Note: the PDK is modified. The flow below ran on IHP SG13G2 with a modified .lib file, in which the cells' delays, pin capacitances and power were randomly rescaled. The results are therefore not those of the original IHP SG13G2. The other PDK files (.lef, .gds, wire RC) are unchanged.

--- src/rtl/sensor_pkg.sv ---
// Purpose : Shared level codes, valid probe patterns and the pattern encoder
//           used by the reservoir sensor front end.
// Contents: LVL_* level codes, PAT_* valid debounced patterns {high,mid,low},
//           level_state_t (level code + fault flag) and encode_pattern().
package sensor_pkg;

    localparam logic [1:0] LVL_EMPTY = 2'd0;
    localparam logic [1:0] LVL_LOW   = 2'd1;
    localparam logic [1:0] LVL_MID   = 2'd2;
    localparam logic [1:0] LVL_FULL  = 2'd3;

    localparam logic [2:0] PAT_EMPTY = 3'b000;
    localparam logic [2:0] PAT_LOW   = 3'b001;
    localparam logic [2:0] PAT_MID   = 3'b011;
    localparam logic [2:0] PAT_FULL  = 3'b111;

    typedef struct packed {
        logic [1:0] level;
        logic       err;
    } level_state_t;

    // An impossible pattern (water above a dry probe) raises err and keeps
    // the last trustworthy level rather than guessing a new one.
    function automatic level_state_t encode_pattern(input logic [2:0] pat,
                                                    input logic [1:0] prev);
        level_state_t r;
        r.level = prev;
        r.err   = 1'b1;
        case (pat)
            PAT_EMPTY: begin r.level = LVL_EMPTY; r.err = 1'b0; end
            PAT_LOW:   begin r.level = LVL_LOW;   r.err = 1'b0; end
            PAT_MID:   begin r.level = LVL_MID;   r.err = 1'b0; end
            PAT_FULL:  begin r.level = LVL_FULL;  r.err = 1'b0; end
            default:   begin r.level = prev;      r.err = 1'b1; end
        endcase
        return r;
    endfunction

endpackage

--- src/rtl/probe_debounce.sv ---
// Purpose : Two-flop synchroniser plus consecutive-disagreement debouncer for
//           one asynchronous water probe.
// Ports   : clk    - system clock (rising edge)
//           rst    - synchronous active-high reset
//           raw    - asynchronous probe input, 1 = water present
//           stable - debounced probe value
module probe_debounce #(
    parameter int DEBOUNCE_CYCLES = 4,
    parameter int CNT_W           = 8
) (
    input  logic clk,
    input  logic rst,
    input  logic raw,
    output logic stable
);

    localparam logic [CNT_W-1:0] CNT_LAST = CNT_W'(DEBOUNCE_CYCLES - 1);

    logic             s1;
    logic             s2;
    logic [CNT_W-1:0] cnt;

    always_ff @(posedge clk) begin
        if (rst) begin
            s1     <= 1'b0;
            s2     <= 1'b0;
            stable <= 1'b0;
            cnt    <= '0;
        end else begin
            s1 <= raw;
            s2 <= s1;
            // Any cycle of agreement restarts the count, so only an unbroken
            // run of DEBOUNCE_CYCLES disagreeing samples moves stable.
            if (s2 == stable) begin
                cnt <= '0;
            end else if (cnt == CNT_LAST) begin
                stable <= s2;
                cnt    <= '0;
            end else begin
                cnt <= cnt + CNT_W'(1);
            end
        end
    end

endmodule

--- src/rtl/sensor_level_encoder.sv ---
// Purpose : Reservoir sensor front end. Debounces the low/mid/high probes and
//           encodes the stable pattern into a level code with a fault flag and
//           a one-cycle change strobe.
// Ports   : clk        - system clock (rising edge)
//           rst        - synchronous active-high reset
//           probe_low  - raw low probe, asynchronous, 1 = water present
//           probe_mid  - raw mid probe, asynchronous, 1 = water present
//           probe_high - raw high probe, asynchronous, 1 = water present
//           level      - last valid level: 0 EMPTY, 1 LOW, 2 MID, 3 FULL
//           level_err  - 1 while the debounced pattern is impossible
//           level_upd  - one-cycle pulse when level or level_err changes
//           probes_dbg - debounced probes {high, mid, low}
module sensor_level_encoder
    import sensor_pkg::*;
#(
    parameter int DEBOUNCE_CYCLES = 4,
    parameter int CNT_W           = 8
) (
    input  logic       clk,
    input  logic       rst,
    input  logic       probe_low,
    input  logic       probe_mid,
    input  logic       probe_high,
    output logic [1:0] level,
    output logic       level_err,
    output logic       level_upd,
    output logic [2:0] probes_dbg
);

    logic [2:0]   deb;
    level_state_t nxt;

    probe_debounce #(
        .DEBOUNCE_CYCLES(DEBOUNCE_CYCLES),
        .CNT_W          (CNT_W)
    ) u_deb_low (
        .clk   (clk),
        .rst   (rst),
        .raw   (probe_low),
        .stable(deb[0])
    );

    probe_debounce #(
        .DEBOUNCE_CYCLES(DEBOUNCE_CYCLES),
        .CNT_W          (CNT_W)
    ) u_deb_mid (
        .clk   (clk),
        .rst   (rst),
        .raw   (probe_mid),
        .stable(deb[1])
    );

    probe_debounce #(
        .DEBOUNCE_CYCLES(DEBOUNCE_CYCLES),
        .CNT_W          (CNT_W)
    ) u_deb_high (
        .clk   (clk),
        .rst   (rst),
        .raw   (probe_high),
        .stable(deb[2])
    );

    always_comb begin
        nxt = encode_pattern(deb, level);
    end

    // The strobe compares the incoming pair with the currently registered
    // pair, so it lines up with the cycle the new pair becomes visible. The
    // reset value counts as a genuine previous state.
    always_ff @(posedge clk) begin
        if (rst) begin
            level     <= LVL_EMPTY;
            level_err <= 1'b0;
            level_upd <= 1'b0;
        end else begin
            level     <= nxt.level;
            level_err <= nxt.err;
            level_upd <= (nxt.level != level) || (nxt.err != level_err);
        end
    end

    assign probes_dbg = deb;

endmodule
--- config.mk ---
export PLATFORM = ihp-sg13g2
export DESIGN_NAME = sensor_level_encoder
export DESIGN_NICKNAME = d
export VERILOG_FILES = /design/src/rtl/sensor_pkg.sv /design/src/rtl/probe_debounce.sv /design/src/rtl/sensor_level_encoder.sv
export SDC_FILE = /design/constraint.sdc
export NUM_CORES = 1
export LEC_CHECK = 0
export BUFFER_PORTS_ARGS = -buffer_cell sg13g2_buf_2
export CAP_MARGIN = 20
export CORE_ASPECT_RATIO = 0.8
export CORE_UTILIZATION = 25
export DETAILED_ROUTE_END_ITERATION = 12
export GPL_ROUTABILITY_DRIVEN = 0
export GPL_TIMING_DRIVEN = 1
export LIB_FILES = /design/modified/sg13g2_stdcell_typ_1p20V_25C.lib
export PLACE_DENSITY = 0.52
export SKIP_CTS_REPAIR_TIMING = 1
export SLEW_MARGIN = 20
export SYNTH_ARGS = -nofsm -noshare
export SYNTH_HDL_FRONTEND = slang
export SYNTH_SLANG_ARGS = --single-unit
--- constraint.sdc ---
create_clock -name clk -period 1.3 [get_ports clk]
set_input_delay 0.26 -clock clk [delete_from_list [all_inputs] [get_ports clk]]
set_output_delay 0.26 -clock clk [all_outputs]
set_load 0.01 [all_outputs]
--- ihp-sg13g2_excerpts/config.mk ---
# Some lines of ihp-sg13g2/config.mk
# The design's config.mk overrides what is set with ?=.
export DONT_USE_CELLS += \
sg13g2_lgcp_1 \
sg13g2_sighold \
sg13g2_slgcp_1 \
sg13g2_dfrbp_2
export IO_PLACER_V ?= Metal2
export IO_PLACER_H ?= Metal3
export CORE_MARGIN ?= 17.5
export PLACE_DENSITY ?= 0.65
export MIN_ROUTING_LAYER    ?= Metal2
export MAX_ROUTING_LAYER    ?= Metal5
--- ihp-sg13g2_excerpts/tech.lef ---
# Some lines of ihp-sg13g2/lef/sg13g2_tech.lef
LAYER Metal2
  TYPE ROUTING ;
  DIRECTION VERTICAL ;
  PITCH 0.48 ;
  WIDTH 0.20 ;
END Metal2
LAYER Metal3
  TYPE ROUTING ;
  DIRECTION HORIZONTAL ;
  PITCH 0.42 ;
  WIDTH 0.20 ;
END Metal3
LAYER Metal4
  TYPE ROUTING ;
  DIRECTION VERTICAL ;
  PITCH 0.48 ;
  WIDTH 0.20 ;
END Metal4
LAYER Metal5
  TYPE ROUTING ;
  DIRECTION HORIZONTAL ;
  PITCH 0.42 ;
  WIDTH 0.20 ;
END Metal5
# Some lines of ihp-sg13g2/lef/sg13g2_stdcell.lef
SITE CoreSite
  CLASS CORE ;
  SIZE 0.48 BY 3.78 ;
END CoreSite
--- ihp-sg13g2_excerpts/setRC.tcl ---
# Some lines of ihp-sg13g2/setRC.tcl
# Resistance in kohm and capacitance in pF, per um of wire. Final timing uses extracted values instead.
set_layer_rc -layer Metal2 -resistance 2.53519E-03 -capacitance 1.69121E-04
set_layer_rc -layer Metal3 -resistance 1.54329E-03 -capacitance 1.82832E-04
set_layer_rc -layer Metal4 -resistance 6.31424E-04 -capacitance 1.66454E-04
set_layer_rc -layer Metal5 -resistance 6.84051E-04 -capacitance 8.57431E-05
set_wire_rc -signal -resistance 2.07259E-03 -capacitance 1.73072E-04
set_wire_rc -clock -resistance 2.48603E-03 -capacitance 1.44812E-04
--- ihp-sg13g2_excerpts/modified/cells.lib ---
/* modified .lib: these are not the original PDK's values */
/* Excerpt of the modified library that the flow read. It holds, for a selection of cell families,
   the type with the most total area after synthesis (run 1). It also covers part of the worst setup
   path after synthesis (run 1). Some of that path's arcs have their delay table, with only the
   index points near the path's slews and loads. Of an arc's conditions, only those that set its
   delay on the path are kept. Further tables are examples, with their first few index points only.
   Everything else is left out. */
/* /design/modified/sg13g2_stdcell_typ_1p20V_25C.lib (modified) */
library (sg13g2_stdcell_typ_1p20V_25C) {
  delay_model : table_lookup;
  capacitive_load_unit (1,pf);
  leakage_power_unit : "1pW";
  time_unit : "1ns";
  voltage_unit : "1V";
  nom_voltage : 1.2;
  power_lut_template (POWER_7x7ds1) {
    variable_1 : input_transition_time;
    variable_2 : total_output_net_capacitance;
  }
  lu_table_template (TIMING_DELAY_7x7ds1) {
    variable_1 : input_net_transition;
    variable_2 : total_output_net_capacitance;
  }
  power_lut_template (passive_POWER_7x1ds1) {
    variable_1 : input_transition_time;
  }
  cell (sg13g2_a21oi_1) {
    area : 9.072;
    cell_leakage_power : 100.74;
    pin (Y) {
      direction : "output";
      function : "!((A1*A2)+B1)";
      max_capacitance : 0.3;
      timing () {
        related_pin : "A1";
        timing_sense : negative_unate;
        timing_type : combinational;
        cell_rise (TIMING_DELAY_7x7ds1) {
          index_1 ("0.0186, 0.0966");
          index_2 ("0.001, 0.0234, 0.039");
          values ( \
            "0.0774018, 0.29486, 0.443414", \
            "0.119869, 0.348417, 0.497671" \
          );
        }
      }
    }
    pin (A1) {
      direction : "input";
      capacitance : 0.00337559;
    }
    pin (A2) {
      direction : "input";
      capacitance : 0.00341543;
    }
    pin (B1) {
      direction : "input";
      capacitance : 0.00322368;
    }
  }
  cell (sg13g2_and4_2) {
    area : 16.3296;
    cell_leakage_power : 136.815;
    pin (X) {
      direction : "output";
      function : "(A*B*C*D)";
      max_capacitance : 0.6;
      timing () {
        related_pin : "D";
        timing_sense : positive_unate;
        timing_type : combinational;
        cell_rise (TIMING_DELAY_7x7ds1) {
          index_1 ("0.0186, 0.0966, 0.174");
          index_2 ("0.001, 0.0468, 0.078");
          values ( \
            "0.290623, 0.461808, 0.543985", \
            "0.340118, 0.511949, 0.594668", \
            "0.37768, 0.550894, 0.633331" \
          );
        }
      }
    }
    pin (A) {
      direction : "input";
      capacitance : 0.00199388;
    }
    pin (B) {
      direction : "input";
      capacitance : 0.00209377;
    }
    pin (C) {
      direction : "input";
      capacitance : 0.00209193;
    }
    pin (D) {
      direction : "input";
      capacitance : 0.00209756;
    }
  }
  cell (sg13g2_buf_8) {
    area : 23.5872;
    cell_leakage_power : 533.371;
    pin (X) {
      direction : "output";
      function : "A";
      max_capacitance : 2.4;
      timing () {
        related_pin : "A";
        timing_sense : positive_unate;
        timing_type : combinational;
        cell_rise (TIMING_DELAY_7x7ds1) {
          index_1 ("0.0186, 0.0966, 0.174");
          index_2 ("0.001, 0.1872");
          values ( \
            "0.0832469, 0.191779", \
            "0.139581, 0.249866", \
            "0.176231, 0.289441" \
          );
        }
      }
    }
    pin (A) {
      direction : "input";
      capacitance : 0.00882275;
    }
  }
  cell (sg13g2_dfrbpq_1) {
    area : 48.9888;
    cell_leakage_power : 255.258;
    pin (Q) {
      direction : "output";
      function : "IQ";
      max_capacitance : 0.3;
      timing () {
        related_pin : "CLK";
        timing_sense : non_unate;
        timing_type : rising_edge;
        cell_rise (TIMING_DELAY_7x7ds1) {
          index_1 ("0.0186, 0.0966, 0.174");
          index_2 ("0.001, 0.0234");
          values ( \
            "0.221963, 0.31461", \
            "0.275314, 0.368777", \
            "0.311764, 0.405055" \
          );
        }
      }
    }
    pin (CLK) {
      direction : "input";
      capacitance : 0.00274198;
      internal_power () {
        rise_power (passive_POWER_7x1ds1) {
          index_1 ("0.0186, 0.0966");
          values ( \
            "0.0112677, 0.0108737" \
          );
        }
      }
    }
    pin (D) {
      direction : "input";
      capacitance : 0.00140542;
    }
    pin (RESET_B) {
      direction : "input";
      capacitance : 0.00503579;
    }
    ff (IQ,IQN) {
      clear : "RESET_B'";
      clocked_on : "CLK";
      next_state : "D";
    }
  }
  cell (sg13g2_inv_1) {
    area : 5.4432;
    cell_leakage_power : 48.5125;
    pin (Y) {
      direction : "output";
      function : "!(A)";
      max_capacitance : 0.3;
      timing () {
        related_pin : "A";
        timing_sense : negative_unate;
        timing_type : combinational;
        cell_rise (TIMING_DELAY_7x7ds1) {
          index_1 ("0.0186, 0.0966");
          index_2 ("0.001, 0.0234");
          values ( \
            "0.0275567, 0.113762", \
            "0.0533768, 0.170688" \
          );
        }
      }
    }
    pin (A) {
      direction : "input";
      capacitance : 0.00243733;
    }
  }
  cell (sg13g2_mux2_1) {
    area : 18.144;
    cell_leakage_power : 125.633;
    pin (X) {
      direction : "output";
      function : "(!S*A0)+(S*A1)";
      max_capacitance : 0.3;
      timing () {
        related_pin : "A0";
        timing_sense : positive_unate;
        timing_type : combinational;
        cell_rise (TIMING_DELAY_7x7ds1) {
          index_1 ("0.0186, 0.0966");
          index_2 ("0.001, 0.0234, 0.039");
          values ( \
            "0.0816506, 0.154637, 0.200513", \
            "0.118354, 0.191684, 0.23766" \
          );
        }
      }
    }
    pin (A0) {
      direction : "input";
      capacitance : 0.0030308;
    }
    pin (A1) {
      direction : "input";
      capacitance : 0.00314422;
    }
    pin (S) {
      direction : "input";
      capacitance : 0.00550484;
    }
  }
  cell (sg13g2_nand2_1) {
    area : 7.2576;
    cell_leakage_power : 56.8719;
    pin (Y) {
      direction : "output";
      function : "!(A*B)";
      max_capacitance : 0.3;
    }
    pin (A) {
      direction : "input";
      capacitance : 0.00288593;
    }
    pin (B) {
      direction : "input";
      capacitance : 0.00297812;
    }
  }
  cell (sg13g2_nand4_1) {
    area : 10.8864;
    pin (Y) {
      direction : "output";
      function : "!(A*B*C*D)";
      max_capacitance : 0.3;
      timing () {
        related_pin : "D";
        timing_sense : negative_unate;
        timing_type : combinational;
        cell_fall (TIMING_DELAY_7x7ds1) {
          index_1 ("0.0186, 0.0966, 0.174, 0.3294");
          index_2 ("0.001, 0.0234, 0.039");
          values ( \
            "0.130241, 0.409597, 0.601999", \
            "0.170807, 0.455276, 0.648245", \
            "0.198605, 0.492095, 0.685908", \
            "0.239409, 0.555804, 0.75449" \
          );
        }
      }
    }
    pin (A) {
      direction : "input";
      capacitance : 0.00287103;
    }
    pin (B) {
      direction : "input";
      capacitance : 0.00301034;
    }
    pin (C) {
      direction : "input";
      capacitance : 0.00302907;
    }
    pin (D) {
      direction : "input";
      capacitance : 0.00299934;
    }
  }
  cell (sg13g2_nor2_1) {
    area : 7.2576;
    cell_leakage_power : 42.291;
    pin (Y) {
      direction : "output";
      function : "!(A+B)";
      max_capacitance : 0.3;
      internal_power () {
        related_pin : "B";
        rise_power (POWER_7x7ds1) {
          index_1 ("0.0186, 0.0966");
          index_2 ("0.001, 0.0234");
          values ( \
            "0.00201821, 0.00239569", \
            "0.00194284, 0.00216684" \
          );
        }
      }
    }
    pin (A) {
      direction : "input";
      capacitance : 0.00304068;
    }
    pin (B) {
      direction : "input";
      capacitance : 0.00291906;
    }
  }
  cell (sg13g2_nor2_2) {
    area : 10.8864;
    pin (Y) {
      direction : "output";
      function : "!(A+B)";
      max_capacitance : 0.3;
      timing () {
        related_pin : "B";
        timing_sense : negative_unate;
        timing_type : combinational;
        cell_rise (TIMING_DELAY_7x7ds1) {
          index_1 ("0.0186, 0.0966");
          index_2 ("0.001, 0.0234");
          values ( \
            "0.0406898, 0.130106", \
            "0.0675762, 0.174547" \
          );
        }
      }
    }
    pin (A) {
      direction : "input";
      capacitance : 0.00580332;
    }
    pin (B) {
      direction : "input";
      capacitance : 0.00560432;
    }
  }
  cell (sg13g2_o21ai_1) {
    area : 9.072;
    cell_leakage_power : 100.046;
    pin (Y) {
      direction : "output";
      function : "!((A1+A2)*B1)";
      max_capacitance : 0.3;
      timing () {
        related_pin : "A1";
        timing_sense : negative_unate;
        timing_type : combinational;
        cell_rise (TIMING_DELAY_7x7ds1) {
          index_1 ("0.0186, 0.0966");
          index_2 ("0.001, 0.0234");
          values ( \
            "0.0828835, 0.277297", \
            "0.118232, 0.31748" \
          );
        }
      }
    }
    pin (A1) {
      direction : "input";
      capacitance : 0.00333783;
    }
    pin (A2) {
      direction : "input";
      capacitance : 0.00330719;
    }
    pin (B1) {
      direction : "input";
      capacitance : 0.00317753;
    }
  }
  cell (sg13g2_or4_1) {
    area : 14.5152;
    cell_leakage_power : 86.8763;
    pin (X) {
      direction : "output";
      function : "(A+B+C+D)";
      max_capacitance : 0.3;
      timing () {
        related_pin : "A";
        timing_sense : positive_unate;
        timing_type : combinational;
        cell_rise (TIMING_DELAY_7x7ds1) {
          index_1 ("0.0186, 0.0966, 0.174");
          index_2 ("0.001, 0.0234, 0.039");
          values ( \
            "0.0830865, 0.168745, 0.223092", \
            "0.136075, 0.221545, 0.275911", \
            "0.172691, 0.25968, 0.313848" \
          );
        }
      }
    }
    pin (A) {
      direction : "input";
      capacitance : 0.00212204;
    }
    pin (B) {
      direction : "input";
      capacitance : 0.00204766;
    }
    pin (C) {
      direction : "input";
      capacitance : 0.0020208;
    }
    pin (D) {
      direction : "input";
      capacitance : 0.00195348;
    }
  }
  cell (sg13g2_tiehi) {
    area : 7.2576;
    cell_leakage_power : 29.033;
    pin (L_HI) {
      direction : "output";
      function : "1";
    }
  }
  cell (sg13g2_xor2_1) {
    area : 14.5152;
    cell_leakage_power : 96.1048;
    pin (X) {
      direction : "output";
      function : "(A^B)";
      max_capacitance : 0.3;
      timing () {
        related_pin : "B";
        timing_sense : positive_unate;
        timing_type : combinational;
        when : "!A";
        cell_fall (TIMING_DELAY_7x7ds1) {
          index_1 ("0.0966, 0.174");
          index_2 ("0.001, 0.0234");
          values ( \
            "0.136857, 0.212931", \
            "0.162788, 0.240777" \
          );
        }
      }
      internal_power () {
        related_pin : "B";
        rise_power (POWER_7x7ds1) {
          index_1 ("0.0186, 0.0966, 0.174");
          index_2 ("0.001, 0.0234");
          values ( \
            "0.00890586, 0.0083811", \
            "0.00803248, 0.0079629", \
            "0.0078374, 0.00786395" \
          );
        }
      }
    }
    pin (A) {
      direction : "input";
      capacitance : 0.00453876;
    }
    pin (B) {
      direction : "input";
      capacitance : 0.00405713;
    }
  }
}
Results with the modified .lib:
# Cells and area after synthesis (run 1), for the excerpt's cell types
[synth_cell_usage]
columns = ["lib_cell", "count", "area_um2"]
rows = [
  ["dfrbpq_1", 37, 1812.6],
  ["xor2_1", 18, 261.3],
  ["nor2_1", 26, 188.7],
  ["or4_1", 6, 87.1],
  ["mux2_1", 4, 72.6],
  ["nand2_1", 8, 58.1],
  ["and4_2", 3, 49.0],
  ["buf_8", 2, 47.2],
  ["a21oi_1", 4, 36.3],
  ["nand4_1", 3, 32.7],
  ["o21ai_1", 2, 18.1],
  ["inv_1", 2, 10.9],
  ["nor2_2", 1, 10.9],
  ["tiehi", 1, 7.3],
  ["other types (10)", 39, 400.9],
  ["all cells", 156, 3093.5],
]

# Cell delays on the worst setup path before layout (run 1)
# No wires, ideal clock.
[synth_path_start]
kind = "register to register"
launch_clk_at_ns = 0.0000
[synth_arcs]
columns = ["lib_cell", "pins", "edges", "input_slew_ns", "fanout", "load_cap_pF", "cell_delay_ns"]
rows = [
  ["dfrbpq_1", "CLK->Q", "rise->rise", 0.0000, 5, 0.0154, 0.2686],
  ["and4_2", "D->X", "rise->rise", 0.1028, 4, 0.0134, 0.3895],
  ["nand4_1", "D->Y", "rise->fall", 0.1081, 1, 0.0040, 0.2131],
  ["xor2_1", "B->X", "fall->fall", 0.1464, 1, 0.0055, 0.1689],
  ["nor2_2", "B->Y", "fall->rise", 0.0899, 1, 0.0014, 0.0671],
]
[synth_path_end]
arrival_ns = 1.1073
required_time_ns = 1.1217
path_slack_ns = 0.0144

Results with the modified .lib:
==> impl_metrics.csv, run 1 <==
group,metric,value,unit
status,status,"completed",
worst_setup_path,crit_required,1.48,ns
worst_setup_path,crit_path_max_fanout,4,
sta,skew,0.006027,ns
synthesis,yosys-top-cells-area,"dfrbpq_1 59%, xor2_1 8.4%, nor2_1 6.1%",
pwr,power_frac_seq,76.5,%
pwr,internal_power,1.770,mW
worst_setup_path,critPathKind,"reg2reg",
pwr,powerDensity,535.0,nW/um2
synthesis,synth_top_area_cell,"dfrbpq_1",
die,coreArea,11700,um2
worst_setup_path,r2r-end,"u_deb_high.cnt[7]$_SDFF_PP0_",
placement,place.port_buffers,11,
sta,setup_viol,0,
grt,grt_pass1_wl,6.739,mm
worst_setup_path,regToRegSetupSlack,0.01,ns
sta,rsz0062_at_grt,"yes",
grt,grt_pass1_vias,1203,
pwr,vdd_drop_max,3.762,mV
grt,antenna_found_initial,0,
worst_setup_path,start_kind,"flip-flop",
clock_tree,cts_root_buf,"buf_4",
synthesis,yosysWarnings,1,
finish,area_delta_synth_final,24.34,%
grt,grt-ovfl-total,0,
placement,placed_cell_area,3549,um2
die,die_area,21430,um2
synthesis,syn_avg_cell_area,19.83,um2
worst_setup_path,path_cells,"and4_2 -> nand4_1 -> xor2_1 -> nor2_1",
finish,fin_area,3847,um2
sta,worst_pin_slew,0.1812,ns
min_path,hold_start,"probe_high",
sta,hold_slack,0.1121,ns
worst_setup_path,r2r_cells,4,
clock_tree,clock_latency,0.36,ns
worst_setup_path,reg2reg_from,"u_deb_high.cnt[0]$_SDFF_PP0_",
sta,post-route-period-util,98.89,%
die,initial_core_util,26.43,%
placement,dpl.cell_count,220,
placement,dp_hpwl,2.983,mm
pwr,p_comb_share,2.0,%
worst_setup_path,crit_slowest_cell,"and4_2",
worst_setup_path,crit_arrival,1.47,ns
pwr,total_power,2.058,mW
die,die_x,159.4,um
synthesis,ys_types,24,
min_path,min_to,"u_deb_high.s1$_SDFF_PP0_",
drt,post_drt_wl_per_cell,17.87,um
finish,fin_cells,239,
clock_tree,clock_sinks,37,
drt,drtAntennaViolNets,0,
drt,firstDrtPassIters,3,
worst_setup_path,end_kind,"flip-flop",
pwr,power.leakage,254.8,nW
die,taps,0,
die,row_count,25,
synthesis,synth-seq-area-share,58.59,%
pwr,switching_share,13.97,%
synthesis,mappedNetlistArea,3094,um2
finish,utilization,32.87,%
drt,post_drt_via_cell_ratio,4.900,
drt,finalWirelength,4.271,mm
worst_setup_path,path_delay_family,"simple AND/OR/NAND/NOR gates",
finish,fin_nets,243,
drt,drtIter0Drc,35,
die,die_h,134.5,um
sta,drv_fanout,0,
sta,setup_tns,0,ns
sta,setup_slack,0.01440,ns
worst_setup_path,max_stage_delay,0.37,ns
synthesis,synth_top_area_share,58.59,%
pwr,clkPwrFrac,21.5,%
pwr,switchingPower,287.5,uW
drt,vias,1171,
worst_setup_path,critPathBufInv,0,
clock_tree,cts_buffers,9,
sta,hold_viol,0,
sta,max_slew_margin,92.77,%
clock_tree,h-tree-depth,3,
clock_tree,clk_pin_slew,0.06,ns
clock_tree,cts_max_path_buffers,2,
min_path,worstHoldPathCells,2,
die,io_pins,12,
sta,min_period,1.286,ns
sta,final_max_slew_viol_count,0,
grt,grt_use_total,2.886,%
flow_run,drv_cap,0,
clock_tree,cts_tree,"done",
synthesis,ys_ff_latch,37,
synthesis,synth_cells,156,
drt,drc,0,
finish,num_antenna_cells,0,
placement,post-place-ws,0.001172,ns
min_path,hp-class,"in2reg",
worst_setup_path,cp.depth,4,
grt,grt_max_degree,9,
sta,max_freq,0.7778,GHz
finish,layout-drive-gt1-share,20.92,%
[registers in the layout, summed over array words and instances (netlist names), 2 cells and up]
| signal | count |
|---|---|
| u_deb_low.cnt | 8 |
| u_deb_high.cnt | 8 |
| u_deb_mid.cnt | 8 |
| level | 2 |
[synthesized netlist by cell type (all sizes together)]
cell and instances:
nand2b 6, a22oi 2, nor3 2, tiehi 1, nor2 27, and2 1
o21ai 2, nand2 8, or4 6, mux2 4, and4 3, a21oi 4
nand4 3, inv 2, xnor2 7, nand3 6, nor4 1, nor2b 10
dfrbpq 37, buf 6, xor2 18
[cells by family after synthesis]
| group | share of synthesized area (%) |
|---|---|
| AND/OR/NAND/NOR | 21.82 |
| flip-flops | 58.59 |
| XOR/XNOR | 11.73 |
| AO/OA/AOI/OAI | 2.461 |
| buffers and inverters | 2.815 |
| multiplexers | 2.346 |
| other | 0.2346 |
[placed cells by master, fill, tap and decap left out, drive strengths merged]
| master | synthesis | routed |
|---|---|---|
| a21oi | 4 | 4 |
| nand2b | 6 | 6 |
| or4 | 6 | 6 |
| inv | 2 | 2 |
| xnor2 | 7 | 7 |
| nand3 | 6 | 6 |
| tiehi | 1 | 37 |
| nor3 | 2 | 2 |
| nand2 | 8 | 8 |
| nor2b | 10 | 10 |
| dfrbpq | 37 | 37 |
| and4 | 3 | 3 |
| and2 | 1 | 1 |
| o21ai | 2 | 2 |
| buf | 6 | 53 |
| xor2 | 18 | 18 |
| mux2 | 4 | 4 |
| nor2 | 27 | 27 |
| nand4 | 3 | 3 |
| nor4 | 1 | 1 |
| a22oi | 2 | 2 |
[power groups by stage]
stage	registers [mW]	logic [mW]	clock network (mW)
2_1_floorplan	1.60	0.0261	0
6_report	1.57	0.0403	0.443
5_1_grt	1.57	0.0459	0.513
3_3_place_gp	1.60	0.0367	0
3_5_place_dp	1.60	0.0365	0
4_1_cts	1.57	0.0366	0.464
[routing by layer]
layer   vias to the layer above  routed length [um]  global-route usage [%]
Metal5                        -                   0                       0
Metal4                        0                   0                       0
Metal1                      680                   -                       -
Metal2                      491                2239                   6.664
Metal3                        0                2032                   5.079
[area by class of cell]
type | count | area [um2]
Clock buffer | 12 | 157.9
Fill cell | 787 | 7856
Inverter | 2 | 10.89
Multi-Input combinational cell | 110 | 1205
Sequential cell | 37 | 1833
Tie cell | 37 | 268.5
Timing Repair Buffer | 41 | 372.0
[worst max-delay path by stage]
| stage | start | slack [ns] | to |
|---|---|---|---|
| finish | u_deb_high.cnt[0]$_SDFF_PP0_ | 0.01 | u_deb_high.cnt[7]$_SDFF_PP0_ |
| global route | u_deb_high.cnt[0]$_SDFF_PP0_ | -0.04 | u_deb_high.cnt[7]$_SDFF_PP0_ |
| CTS | u_deb_low.cnt[3]$_SDFF_PP0_ | -0.03 | u_deb_low.cnt[7]$_SDFF_PP0_ |
| detailed placement | u_deb_low.cnt[0]$_SDFF_PP0_ | 0.001 | u_deb_low.cnt[7]$_SDFF_PP0_ |
| global placement | u_deb_mid.cnt[3]$_SDFF_PP0_ | 0.005 | u_deb_mid.cnt[7]$_SDFF_PP0_ |
| floorplan | u_deb_mid.cnt[0]$_SDFF_PP0_ | 0.01 | u_deb_mid.cnt[7]$_SDFF_PP0_ |
No activity file was read; power rests on OpenSTA's default activity.
==> run 2, diff against run 1 <==
--- a/config.mk
+++ b/config.mk
@@ -8,13 +8,12 @@
 export BUFFER_PORTS_ARGS = -buffer_cell sg13g2_buf_2
 export CAP_MARGIN = 20
 export CORE_ASPECT_RATIO = 0.8
-export CORE_UTILIZATION = 25
+export CORE_UTILIZATION = 53
 export DETAILED_ROUTE_END_ITERATION = 12
 export GPL_ROUTABILITY_DRIVEN = 0
 export GPL_TIMING_DRIVEN = 1
 export LIB_FILES = /design/modified/sg13g2_stdcell_typ_1p20V_25C.lib
-export PLACE_DENSITY = 0.52
-export SKIP_CTS_REPAIR_TIMING = 1
+export PLACE_DENSITY = 0.87
 export SLEW_MARGIN = 20
 export SYNTH_ARGS = -nofsm -noshare
 export SYNTH_HDL_FRONTEND = slang
Results with the modified .lib:
==> run 2 against run 1 <==
  * Non-clock buffer count down 1
  * Global-route usage grew 2.4 points
  * Total power decreased by 0.38%
  * Core utilization grew 37 points
  * Design area fell by 0.94%
  * Count of clock-buffer cells in the layout unchanged
  * Largest power group unchanged
  * Flip-flop and latch count unchanged
  * Register-to-register slack about the same
  * Clock skew shrank 0.0012 ns
  * Via count rose by 0.77%
  * First-iteration DRC count is 110% higher
  * Worst hold slack improved by 0.00091 ns
==> impl_metrics.csv, run 2 (synthesis gave the netlist of run 1 again) <==
group,metric,value,unit
drt,post_drt_via_cell_ratio,4.958,
grt,antenna_found_initial,0,
placement,post-place-ws,-0.03482,ns
sta,drv_fanout,0,
clock_tree,h-tree-depth,3,
worst_setup_path,crit_path_max_fanout,4,
finish,area_delta_synth_final,23.17,%
clock_tree,cts_buffers,9,
die,die_x,120.4,um
min_path,hold_start,"probe_mid",
pwr,switchingPower,281.5,uW
sta,hold_viol,0,
pwr,clkPwrFrac,21.3,%
min_path,worstHoldPathCells,2,
sta,rsz0062_at_grt,"yes",
clock_tree,cts_root_buf,"buf_4",
worst_setup_path,crit_path_end,"u_deb_high.cnt[7]$_SDFF_PP0_",
clock_tree,cts_tree,"done",
worst_setup_path,cp.depth,4,
worst_setup_path,path_delay_family,"simple AND/OR/NAND/NOR gates",
worst_setup_path,crit_required,1.49,ns
placement,dp_hpwl,3.135,mm
worst_setup_path,crit_slowest_cell,"and4_2",
finish,reg_top3,"u_deb_high.cnt: 8 flops, u_deb_low.cnt: 8 flops, u_deb_mid.cnt: 8 flops",
finish,fillers,248,
sta,skew,0.004822,ns
sta,setup_slack,0.0002555,ns
die,die_h,103.3,um
clock_tree,clock_latency,0.36,ns
drt,drtIter0Drc,74,
finish,final_common_cell,"tiehi",
drt,post_drt_wl_per_cell,18.29,um
clock_tree,clock_sinks,37,
drt,firstDrtPassIters,4,
finish,num_antenna_cells,0,
finish,layout-drive-gt1-share,21.01,%
worst_setup_path,critPathBufInv,0,
grt,grt_pass1_wl,7.113,mm
finish,layout_common_cells,"37 x tiehi, 26 x dfrbpq_1, 24 x nor2_1, 24 x buf_1",
sta,max_freq,0.7694,GHz
die,taps,0,
worst_setup_path,r2r_cells,4,
worst_setup_path,reg2reg_from,"u_deb_high.cnt[1]$_SDFF_PP0_",
worst_setup_path,path_cells,"and4_2 -> nand4_1 -> xor2_1 -> nor2_1",
finish,fin_nets,242,
placement,place.port_buffers,11,
status,status,"completed",
worst_setup_path,max_stage_delay,0.37,ns
drt,drtAntennaViolNets,0,
clock_tree,hold_buffers,0,
die,coreArea,5460,um2
pwr,vdd_drop_max,3.110,mV
grt,grt-ovfl-total,0,
sta,post-route-period-util,99.98,%
worst_setup_path,critPathKind,"reg2reg",
die,row_count,17,
pwr,power_frac_seq,76.8,%
die,io_pins,12,
pwr,powerDensity,538.0,nW/um2
die,die_area,12440,um2
clock_tree,cts_max_path_buffers,2,
worst_setup_path,critPathLaunch,"u_deb_high.cnt[1]$_SDFF_PP0_",
worst_setup_path,crit_arrival,1.49,ns
sta,final_max_slew_viol_count,0,
die,initial_core_util,56.66,%
worst_setup_path,r2r-end,"u_deb_high.cnt[7]$_SDFF_PP0_",
grt,grt_pass1_vias,1211,
pwr,power.leakage,65.84,nW
drt,vias,1180,
flow_run,drv_cap,0,
drt,drc,0,
drt,finalWirelength,4.352,mm
worst_setup_path,regToRegSetupSlack,0.0003,ns
worst_setup_path,start_kind,"flip-flop",
pwr,internal_power,1.768,mW
clock_tree,clk_pin_slew,0.06,ns
pwr,p_comb_share,1.9,%
sta,setup_viol,0,
pwr,switching_share,13.73,%
min_path,hp-class,"in2reg",
grt,grt_max_degree,9,
sta,min_period,1.300,ns
grt,grt_use_total,5.322,%
worst_setup_path,end_kind,"flip-flop",
sta,worst_pin_slew,0.2077,ns
sta,hold_slack,0.1130,ns
sta,max_slew_margin,91.72,%
[run 2: changes by cell type in the layout (fill, tap and decap cells not counted), sizes merged]
| cell | previous run | this run |
|---|---|---|
| buf | 53 | 52 |
[run 2: timing repair]
| action | CTS | global route |
|---|---|---|
| setup buffers | 3 | 5 |
| pin swaps | 6 | 9 |
| setup endpoints to repair | 5 | 25 |
| resized for setup | 5 | 17 |
| hold endpoints to repair | 0 | 0 |
[run 2: worst min path at each step]
stage | endpoint | slack, ns
finish | u_deb_mid.s1$_SDFF_PP0_ | 0.11
CTS | u_deb_mid.s1$_SDFF_PP0_ | 0.10
detailed placement | u_deb_mid.s2$_SDFF_PP0_ | 0.36
global placement | u_deb_mid.s2$_SDFF_PP0_ | 0.36
global route | u_deb_mid.s1$_SDFF_PP0_ | 0.08
floorplan | level[0]$_SDFF_PP0_ | 0.34
[run 2: power by group through the flow]
stage / registers, mW / clock network [mW] / logic, mW
6_report: 1.58 / 0.437 / 0.0381
5_1_grt: 1.57 / 0.500 / 0.0439
4_1_cts: 1.57 / 0.451 / 0.0357
3_5_place_dp: 1.60 / 0 / 0.0355
3_3_place_gp: 1.60 / 0 / 0.0352
2_1_floorplan: 1.60 / 0 / 0.0261
[run 2: per-stage QoR]
stage,TNS [ns],cell area [um2],total power [mW],cells,utilization [%]
floorplan,0,3355,1.627,192,-
detailed placement,-0.06256,3531,1.636,218,64.67
finish,0,3810,2.050,238,69.79
global placement,0,3531,1.636,218,64.67
CTS,0,3732,2.059,233,68.36
global route,-0.4561,3810,2.116,238,69.79
[run 2: final cells by class]
class | instances | area (um2) | area share [%]
sequential | 37 | 1833 | 48.10
inverter | 2 | 10.89 | 0.2857
timing repair buffer | 40 | 333.9 | 8.762
multi-input combinational | 110 | 1207 | 31.67
tie | 37 | 268.5 | 7.048
clock buffer | 12 | 157.9 | 4.143
[run 2: routing by layer]
layer   routed length, um  GRT usage (%)  vias up
Metal5                  0              0        -
Metal4                 65              0        0
Metal3               1843          8.605       17
Metal2               2443          13.15      490
Metal1                  -              -      673
==> run 3, diff against run 2 <==
--- a/config.mk
+++ b/config.mk
@@ -5,15 +5,16 @@
 export SDC_FILE = /design/constraint.sdc
 export NUM_CORES = 1
 export LEC_CHECK = 0
+export ABC_AREA = 1
 export BUFFER_PORTS_ARGS = -buffer_cell sg13g2_buf_2
 export CAP_MARGIN = 20
 export CORE_ASPECT_RATIO = 0.8
-export CORE_UTILIZATION = 53
+export CORE_UTILIZATION = 52
 export DETAILED_ROUTE_END_ITERATION = 12
 export GPL_ROUTABILITY_DRIVEN = 0
 export GPL_TIMING_DRIVEN = 1
 export LIB_FILES = /design/modified/sg13g2_stdcell_typ_1p20V_25C.lib
-export PLACE_DENSITY = 0.87
+export PLACE_DENSITY = 0.86
 export SLEW_MARGIN = 20
 export SYNTH_ARGS = -nofsm -noshare
 export SYNTH_HDL_FRONTEND = slang
Results with the modified .lib:
==> run 3 against run 2 <==
  * The flow now finishes with violations (setup timing)
  * Count of clock-buffer cells in the layout stayed put
  * Cell count rose by 14%
  * Non-clock buffer count is 7 higher
  * Core utilization increased by 3.7 points
  * Critical endpoint is now u_deb_mid.stable$_SDFFE_PP0P_
  * Synthesized area down 1.8%
  * Via count up 9.7%
  * Sequential power about the same
  * Fmax down 0.52%
  * Sequential share of layout area shrank 2.3 points
  * Total power decreased by 0.14%
==> impl_metrics.csv, run 3 <==
group,metric,value,unit
status,failed_checks,"setup timing",
clock_tree,cts_max_path_buffers,2,
drt,drc,0,
clock_tree,cts_root_buf,"buf_4",
placement,post-place-ws,-0.07623,ns
finish,multi_input_area,1170,um2
worst_setup_path,regToRegSetupSlack,-0.007,ns
pwr,total_power,2.047,mW
clock_tree,clock_sinks,37,
sta,skew,0.006337,ns
sta,rsz0062_at_grt,"yes",
finish,layout_common_cells,"37 x tiehi, 31 x buf_1, 24 x dfrbpq_1",
placement,dp_hpwl,3.045,mm
status,status,"complete, but fails checks",
grt,grt_use_total,5.124,%
synthesis,yosys-top-cells-count,"37 x dfrbpq_1, 35 x nor2_1, 21 x inv_1",
synthesis,mappedNetlistArea,3037,um2
min_path,worstHoldPathCells,2,
worst_setup_path,start_kind,"flip-flop",
pwr,switchingPower,280.4,uW
drt,dr_wl_metal4,65,um
worst_setup_path,end_kind,"flip-flop",
min_path,hold_start,"probe_low",
synthesis,ys_ff_latch,37,
die,initial_core_util,55.63,%
grt,grt-ovfl-total,0,
finish,fin_area,4012,um2
grt,antenna_found_initial,0,
pwr,powerDensity,510.3,nW/um2
finish,regArea,1836,um2
grt,grt_pass1_wl,6.962,mm
synthesis,syn_avg_cell_area,16.87,um2
die,taps,0,
worst_setup_path,reg2reg_from,"u_deb_mid.cnt[1]$_SDFF_PP0_",
drt,routedLengthmetal2,2.503,mm
grt,grt_pass1_vias,1282,
worst_setup_path,crit_path_max_fanout,3,
synthesis,yosys-top-cells-area,"dfrbpq_1 60%, nor2_1 8.4%, nor3_1 6.0%",
worst_setup_path,critPathKind,"reg2reg",
clock_tree,hold_buffers,0,
finish,reg_top3,"u_deb_high.cnt: 8 flops, u_deb_low.cnt: 8 flops, u_deb_mid.cnt: 8 flops",
worst_setup_path,r2r-end,"u_deb_mid.stable$_SDFFE_PP0P_",
pwr,switching_share,13.70,%
min_path,min_to,"u_deb_low.s1$_SDFF_PP0_",
placement,placed_cell_area,3544,um2
worst_setup_path,crit_arrival,1.47,ns
drt,route.metal3.wl,1.832,mm
drt,drtIter0Drc,65,
worst_setup_path,crit_required,1.47,ns
die,io_pins,12,
clock_tree,cts_tree,"done",
finish,utilization,73.48,%
finish,num_antenna_cells,0,
finish,fillers,233,
sta,min_period,1.307,ns
sta,max_freq,0.7654,GHz
min_path,hp-class,"in2reg",
synthesis,yosysWarnings,1,
sta,hold_viol,0,
clock_tree,h-tree-depth,3,
worst_setup_path,r2r_cells,5,
worst_setup_path,crit_slowest_cell,"nand4_1",
die,row_count,17,
sta,post-route-period-util,100.5,%
synthesis,yosysMostFrequentCell,"dfrbpq_1",
die,die_x,120.4,um
worst_setup_path,cp_common_cell,"nor2_2",
synthesis,synth_top_area_cell,"dfrbpq_1",
clock_tree,clock_latency,0.36,ns
sta,setup_slack,-0.006506,ns
finish,final_common_cell,"tiehi",
pwr,power.leakage,63.53,nW
pwr,p_comb_share,1.8,%
worst_setup_path,path_cells,"nand4_1 -> nor2_2 -> buf_1 -> nor2_2 -> nor3_2",
sta,max_slew_margin,88.90,%
pwr,vdd_drop_max,3.107,mV
synthesis,ys_types,18,
worst_setup_path,max_stage_delay,0.31,ns
drt,post_drt_wl_per_cell,16.24,um
die,die_area,12450,um2
drt,firstDrtPassIters,4,
sta,setup_viol,1,
grt,grt_max_degree,9,
pwr,power_frac_seq,76.9,%
pwr,clkPwrFrac,21.3,%
drt,vias,1295,
sta,drv_fanout,0,
finish,area_delta_synth_final,32.08,%
synthesis,synth_top_area_share,59.68,%
clock_tree,cts_buffers,9,
pwr,internal_power,1.767,mW
sta,worst_pin_slew,0.2783,ns
clock_tree,clk_pin_slew,0.06,ns
synthesis,synth-main-ff-cell,"dfrbpq_1",
sta,hold_slack,0.1147,ns
drt,finalWirelength,4.402,mm
die,coreArea,5460,um2
placement,place.port_buffers,11,
finish,layout-drive-gt1-share,31.37,%
drt,post_drt_via_cell_ratio,4.779,
die,die_h,103.4,um
drt,drtAntennaViolNets,0,
finish,fin_nets,275,
sta,final_max_slew_viol_count,0,
synthesis,synth-seq-area-share,59.68,%
synthesis,synth_cells,180,
flow_run,drv_cap,0,
## run 3: what timing repair did
| action | 4_1_cts | 5_1_grt |
|---|---|---|
| endpoints found under the setup margin | 17 | 31 |
| setup buffers | 3 | 9 |
| resized for setup | 14 | 42 |
| pin swaps | 5 | 15 |
## run 3: stage by stage
stage	cells	setup TNS [ns]
global route	271	-0.9679
CTS	262	0
global placement	247	-0.06979
finish	271	-0.006506
floorplan	216	0
detailed placement	247	-0.3967
## run 3: cell type report
class,count,share of cell area (%)
multi-input cells,115,29.17
repair buffers,47,10.67
clock buffers,12,3.935
inverters,23,3.754
flip-flops and latches,37,45.77
tie cells,37,6.694
## run 3: worst max path at each step
stage | endpoint | start | slack (ns) | cells after the start
2_1_floorplan | u_deb_mid.cnt[7]$_SDFF_PP0_ | u_deb_mid.cnt[0]$_SDFF_PP0_ | 0.06 | 6
3_3_place_gp | u_deb_low.cnt[1]$_SDFF_PP0_ | rst | -0.03 | 7
3_5_place_dp | u_deb_mid.cnt[6]$_SDFF_PP0_ | u_deb_mid.stable$_SDFFE_PP0P_ | -0.08 | 5
4_1_cts | u_deb_mid.cnt[4]$_SDFF_PP0_ | u_deb_mid.cnt[3]$_SDFF_PP0_ | 0.0009 | 7
5_1_grt | u_deb_mid.stable$_SDFFE_PP0P_ | u_deb_mid.cnt[1]$_SDFF_PP0_ | -0.11 | 5
6_report | u_deb_mid.stable$_SDFFE_PP0P_ | u_deb_mid.cnt[1]$_SDFF_PP0_ | -0.007 | 5
## run 3: cells by family (layout without fill, tap and decap cells)
| kind of cell | Yosys count | in the layout | synth area share, % |
|---|---|---|---|
| flip-flops | 37 | 37 | 59.68 |
| AO/OA/AOI/OAI | 16 | 16 | 4.779 |
| buffers and inverters | 27 | 82 | 5.197 |
| AND/OR/NAND/NOR | 93 | 93 | 27.24 |
| other | 1 | 37 | 0.2389 |
| XOR/XNOR | 6 | 6 | 2.867 |
## run 3: layer usage
| layer | up-vias | track usage (%) | part of all wire (%) |
|---|---|---|---|
| Metal5 | - | 0 | 0 |
| Metal1 | 745 | - | - |
| Metal4 | 0 | 0 | 1.5 |
| Metal2 | 536 | 12.25 | 57 |
| Metal3 | 14 | 8.605 | 42 |
## run 3: worst max-delay path, delay by kind of cell, from the launching register on
kind / cells / cell delay (ns)
and+or+nand+nor: 4 / 0.66
buffers and inverters: 1 / 0.16
DFF: 1 / 0.30
## run 3: power groups by stage
| stage | clock, mW | sequential (mW) | combinational [mW] |
|---|---|---|---|
| after floorplan | 0 | 1.60 | 0.0241 |
| after global placement | 0 | 1.60 | 0.0325 |
| after detailed placement | 0 | 1.60 | 0.0330 |
| after CTS | 0.450 | 1.57 | 0.0334 |
| after global routing | 0.503 | 1.57 | 0.0428 |
| final | 0.435 | 1.58 | 0.0367 |
